## src/rtl/async_fifo_pkg.sv

```systemverilog
// Shared default constants for the single-clock FIFO (async_fifo).
// Optional simulation checkers in async_fifo are compiled only when the
// ASYNC_FIFO_ASSERT_EN macro is defined.
package async_fifo_pkg;

    localparam int DEF_DATA_WIDTH = 8;
    localparam int DEF_DEPTH      = 16;
    localparam int DEF_ADDR_WIDTH = 4;

endpackage : async_fifo_pkg

```

## src/rtl/async_fifo_mem.sv

```systemverilog
// FIFO storage: DEPTH x DATA_WIDTH register array with one synchronous write
// port and one synchronous, registered read port. The array itself is never
// reset; only the read data register is cleared by reset.
module async_fifo_mem
    import async_fifo_pkg::*;
#(
    parameter int DATA_WIDTH = DEF_DATA_WIDTH,
    parameter int DEPTH      = DEF_DEPTH,
    parameter int ADDR_WIDTH = DEF_ADDR_WIDTH
) (
    input  logic                  clk,
    input  logic                  rst_n,
    input  logic                  wr_en_i,
    input  logic [ADDR_WIDTH-1:0] wr_addr_i,
    input  logic [DATA_WIDTH-1:0] wr_data_i,
    input  logic                  rd_en_i,
    input  logic [ADDR_WIDTH-1:0] rd_addr_i,
    output logic [DATA_WIDTH-1:0] rd_data_o
);

    logic [DATA_WIDTH-1:0] mem_q [DEPTH];
    logic [DATA_WIDTH-1:0] rd_data_q;

    // Store write data; contents survive reset on purpose.
    always_ff @(posedge clk) begin
        if (wr_en_i) begin
            mem_q[wr_addr_i] <= wr_data_i;
        end
    end

    // Registered read port; holds its value whenever no read is accepted.
    always_ff @(posedge clk or negedge rst_n) begin
        if (!rst_n) begin
            rd_data_q <= '0;
        end else if (rd_en_i) begin
            rd_data_q <= mem_q[rd_addr_i];
        end
    end

    assign rd_data_o = rd_data_q;

endmodule : async_fifo_mem

```

## src/rtl/async_fifo.sv

```systemverilog
// Single-clock FIFO with registered empty/full flags and 1-cycle read latency.
// Pointers are ADDR_WIDTH+1 bits; the extra MSB tells full from empty when
// the address bits match. Define ASYNC_FIFO_ASSERT_EN to compile simulation
// checkers for overflow/underflow requests and contradictory flags.
module async_fifo
    import async_fifo_pkg::*;
#(
    parameter int DATA_WIDTH = DEF_DATA_WIDTH,
    parameter int DEPTH      = DEF_DEPTH,
    parameter int ADDR_WIDTH = DEF_ADDR_WIDTH
) (
    input  logic                  wclk,
    input  logic                  rst,
    input  logic                  wr_en,
    input  logic                  rd_en,
    input  logic [DATA_WIDTH-1:0] data_in,
    output logic [DATA_WIDTH-1:0] data_out,
    output logic                  empty,
    output logic                  full
);

    logic [ADDR_WIDTH:0] wr_ptr_q, wr_ptr_d;
    logic [ADDR_WIDTH:0] rd_ptr_q, rd_ptr_d;
    logic                empty_q, empty_d;
    logic                full_q, full_d;
    logic                wr_accept;
    logic                rd_accept;

    assign wr_accept = wr_en & ~full_q;
    assign rd_accept = rd_en & ~empty_q;

    // Next pointers and flags; flags are derived from the next pointers so
    // they register in the same cycle as the pointer update.
    always_comb begin
        wr_ptr_d = wr_ptr_q + {{ADDR_WIDTH{1'b0}}, wr_accept};
        rd_ptr_d = rd_ptr_q + {{ADDR_WIDTH{1'b0}}, rd_accept};
        empty_d  = (wr_ptr_d == rd_ptr_d);
        full_d   = (wr_ptr_d[ADDR_WIDTH-1:0] == rd_ptr_d[ADDR_WIDTH-1:0]) &&
                   (wr_ptr_d[ADDR_WIDTH] != rd_ptr_d[ADDR_WIDTH]);
    end

    // Pointer and flag registers.
    always_ff @(posedge wclk or negedge rst) begin
        if (!rst) begin
            wr_ptr_q <= '0;
            rd_ptr_q <= '0;
            empty_q  <= 1'b1;
            full_q   <= 1'b0;
        end else begin
            wr_ptr_q <= wr_ptr_d;
            rd_ptr_q <= rd_ptr_d;
            empty_q  <= empty_d;
            full_q   <= full_d;
        end
    end

    async_fifo_mem #(
        .DATA_WIDTH (DATA_WIDTH),
        .DEPTH      (DEPTH),
        .ADDR_WIDTH (ADDR_WIDTH)
    ) u_mem (
        .clk       (wclk),
        .rst_n     (rst),
        .wr_en_i   (wr_accept),
        .wr_addr_i (wr_ptr_q[ADDR_WIDTH-1:0]),
        .wr_data_i (data_in),
        .rd_en_i   (rd_accept),
        .rd_addr_i (rd_ptr_q[ADDR_WIDTH-1:0]),
        .rd_data_o (data_out)
    );

    assign empty = empty_q;
    assign full  = full_q;

`ifdef ASYNC_FIFO_ASSERT_EN
    // Flag requests the FIFO will drop and any impossible flag combination.
    always @(posedge wclk) begin
        if (rst) begin
            if (wr_en && full_q)
                $error("async_fifo: write request while full");
            if (rd_en && empty_q)
                $error("async_fifo: read request while empty");
            if (full_q && empty_q)
                $error("async_fifo: full and empty both set");
        end
    end
`else
`endif

endmodule : async_fifo

```

## config.mk

```make
export PLATFORM = asap7
export DESIGN_NAME = async_fifo
export DESIGN_NICKNAME = d
export VERILOG_FILES = /design/src/rtl/async_fifo_pkg.sv /design/src/rtl/async_fifo_mem.sv /design/src/rtl/async_fifo.sv
export SDC_FILE = /design/constraint.sdc
export NUM_CORES = 1
export LEC_CHECK = 0
export ABC_AREA = 1
export BUFFER_PORTS_ARGS = -buffer_cell BUFx3_ASAP7_75t_R
export CAP_MARGIN = 15
export CORE_UTILIZATION = 40
export CORNER = BC
export DETAILED_ROUTE_END_ITERATION = 8
export PLACE_DENSITY = 0.69
export RECOVER_POWER = 100
export REMOVE_ABC_BUFFERS = 1
export SLEW_MARGIN = 15
export SYNTH_ARGS = -nofsm -noshare
export SYNTH_HDL_FRONTEND = slang
export SYNTH_SLANG_ARGS = --single-unit
```

## constraint.sdc

```tcl
# times in ps, capacitances in fF
create_clock -name wclk -period 285 [get_ports wclk]
set_clock_uncertainty 10 [all_clocks]
set_input_delay 71.25 -clock wclk [delete_from_list [all_inputs] [get_ports wclk]]
set_output_delay 71.25 -clock wclk [all_outputs]
set_load 2 [all_outputs]
```

==> impl_results.md <==
* Status: finished clean
* Number of H-tree levels at 4
* Via density at 6.92
* Top cells by area, synth: DFFHQNx1 36%, AO21x1 13%, NAND2x1 8.2%
* Max Fanout on Critical Path at 11
* Cell total after placement at 949
* FF-to-FF Start: wr_ptr_q[0]
* GRT Util Overall at 7.77%
* Syn avg cell area at 0.127 um^2
* Pleak at 61.6 nW
* Req. time, crit path at 324 ps
* Post-synthesis compound-gate area fraction at 28.7%
* Full die area at 330 um^2
* DR vias at 6799
* Initial Util at 40.8%
* TNS Setup at 0 ps
* Pre-antenna DRT Iters at 4
* Register area share after synthesis at 43.0%
* TritonCTS Buffers at 17
* Worst-Skew Late Latency at 62 ps
* Mapped cell area at 105 um^2
* Clock buffer depth at 2
* RSZ-0062 raised after global routing: no
* Initial drt markers at 149
* Ports at 22
* Worst Tran Pin Value at 131 ps
* Slew Viols, Final at 0
* Setup Buffers After CTS at 0
* Die H at 18.2 um
* Adder-Cell Fraction of Synth Area at 0%
* CP Class: flop to flop
* Final nets at 863
* Max Clk Rate at 3880 MHz
* Worst EP arrival at 297 ps
* Post-route insts no fill at 982
* Core Util, Final at 44.2%
* Placer Congestion at 0.563
* Cell taking the most area after synthesis: DFFHQNx1
* Peak supply drop at 12700 uV
* Post-synth top area share at 35.7%
* Largest net degree at the start of global routing at 49
* Die Wd at 18.2 um
* Routed wire length at 2.04 mm
* Ys Warns at 1
* Critical Path Start Type: flop
* Port Buffers at 21
* Root Driver: BUFx4
* Distinct cells, synth at 26
* HP Start: data_in[4]
* Rows at 59
* Post-CTS sizing at 0
* First-pass GRT wire length at 3.20 mm
* Placement Cell Area at 109 um^2
* Post-synthesis simple-gate area fraction at 19.4%
* Top_reg_cell synth: DFFHQNx1
* Asr flop ratio synth at 13.5%
* Most frequent cells after synthesis: 159 x AO21x1, 128 x DFFHQNx1, 98 x NAND2x1, 96 x NOR2x1, 83 x INVx1
* Share of layout cells above drive strength 1 at 20.6%
* WL per Instance at 2.08 um
* Worst Hold Class: input port to flop
* Cell with the most instances after synthesis: AO21x1
* Worst-path clk slew at 14 ps
* Antenna Cells at 0
* DRT antenna net count at 0
* Largest family of logic cells by synthesized area: compound AO/OA/AOI/OAI gates
* Crit path launch: wr_ptr_q[0]
* Layout Area Growth over Synthesis at 8.37%
* PwrDens at 40200 nW/um^2
* Dpl hpwl at 1.33 mm
* CP endpoint kind: flop
* Fin area at 113 um^2
* Gr ovfl total at 0
* Clock tree from TritonCTS: built
* Post-synthesis xor/xnor area fraction at 1.55%
* Max-Cap Viols at 0
* Yosys reg bits at 148
* Max_slew headroom at 59.2%
* Endpoints failing hold at 0
* Post-synthesis cell count at 820
* Clock sink count at 148
* Period utilisation layout at 90.5%
* Vias in the first global route at 6209
* Final worst path period need at 258 ps
* Core area at 256 um^2
* Setup-failing EPs final at 0
* DR DRC count at 0
## path summary, 6_finish.rpt
path | slack [ps] | endpoint | depth (start not counted)
max reg2reg | 27 | full | 9
max | 27 | full | 9
min reg2reg | 35 | u_mem.mem_q[13][6] | 2
max in group asynchronous | 204 | empty | 2
min in group asynchronous | 20 | u_mem.rd_data_o[5] | 2
min | 20 | u_mem.mem_q[11][4] | 2
## sequential cells by signal, summed over array words and instances (netlist names)
signal,count
u_mem.mem_q,128
u_mem.rd_data_o,8
rd_ptr_q,5
wr_ptr_q,5
empty,1
full,1
## per-layer routing
layer,GRT usage (%),wire length (um),part of all wire (%)
M2,19.0,850,42
M3,15.5,1010,49
M4,1.67,148,7.3
M5,1.69,34,1.7
M6,0,0,0
M7,0,0,0
## what timing repair did
| action | 4_1_cts | 5_1_grt |
|---|---|---|
| hold endpoints to repair | 0 | 1 |
| hold buffers | 0 | 1 |
| setup endpoints to repair | 0 | 0 |
## cell families after synthesis
logic type                after synthesis
DFF                                   148
other                                   1
buffers and inverters                 136
and+or+nand+nor                       221
AOI/OAI and AO/OA                     304
xor gates and xnor gates               10
## placed cells by master, fill, tap and decap left out
master          n
NAND2x2         1
NOR2x1         98
DFFHQNx1      128
INVx5           3
NAND2x1       100
BUFx2          24
BUFx6f          2
AO21x1        159
OAI22x1        10
AND3x1          2
TIEHIx1        20
XOR2x1          1
INVx4           4
DFFASRHQNx1    20
BUFx3          18
NOR3x1          2
INVx6           2
CKINVDCx5p33    1
BUFx8           1
AO22x1          3
INVx1          83
XNOR2x2         1
AND2x2         12
INVx2           1
INVx3           5
OAI21x1        16
BUFx10         16
BUFx4           1
OA21x2         77
AOI21x1        39
XOR2x2          8
NAND3x1         5
NOR2x2          1
## metrics by stage
step           power [mW]  hold slack [ps]  setup WS, ps
6_report             4.55             19.9          27.0
3_3_place_gp         3.86             34.2          40.8
5_1_grt              4.70             17.4          21.6
3_5_place_dp         3.86             34.1          39.9
4_1_cts              4.58             2.58          49.7
2_1_floorplan        3.63             33.3          -212
## power breakdown
part / internal, mW / leakage [nW] / switching [mW]
Combinational: 1.02 / 35.9 / 1.13
Clock: 0.378 / 4.32 / 0.348
Sequential: 1.45 / 21.4 / 0.232
Total: 2.84 / 61.6 / 1.71
## critical path, cell delays in order, from the launching register on
cell and delay, ps:
DFFASRHQNx1 64, INVx5 10, NAND3x1 16, NOR2x1 27, NAND2x1 47, INVx2 12
NOR2x1 15, XOR2x1 18, NAND2x1 13, NOR2x1 9
## final cells by class
type                       instances  area, um^2
timing repair buffer              44        3.62
tap                              118        3.44
fill                            1311         143
clock buffer                      18        3.54
sequential                       148        44.9
multi-input combinational        535        51.6
inverter                          85        3.79
clock inverter                    14        1.47
tie                               20       0.875
Note: power is estimated with default switching activity, not from simulation.
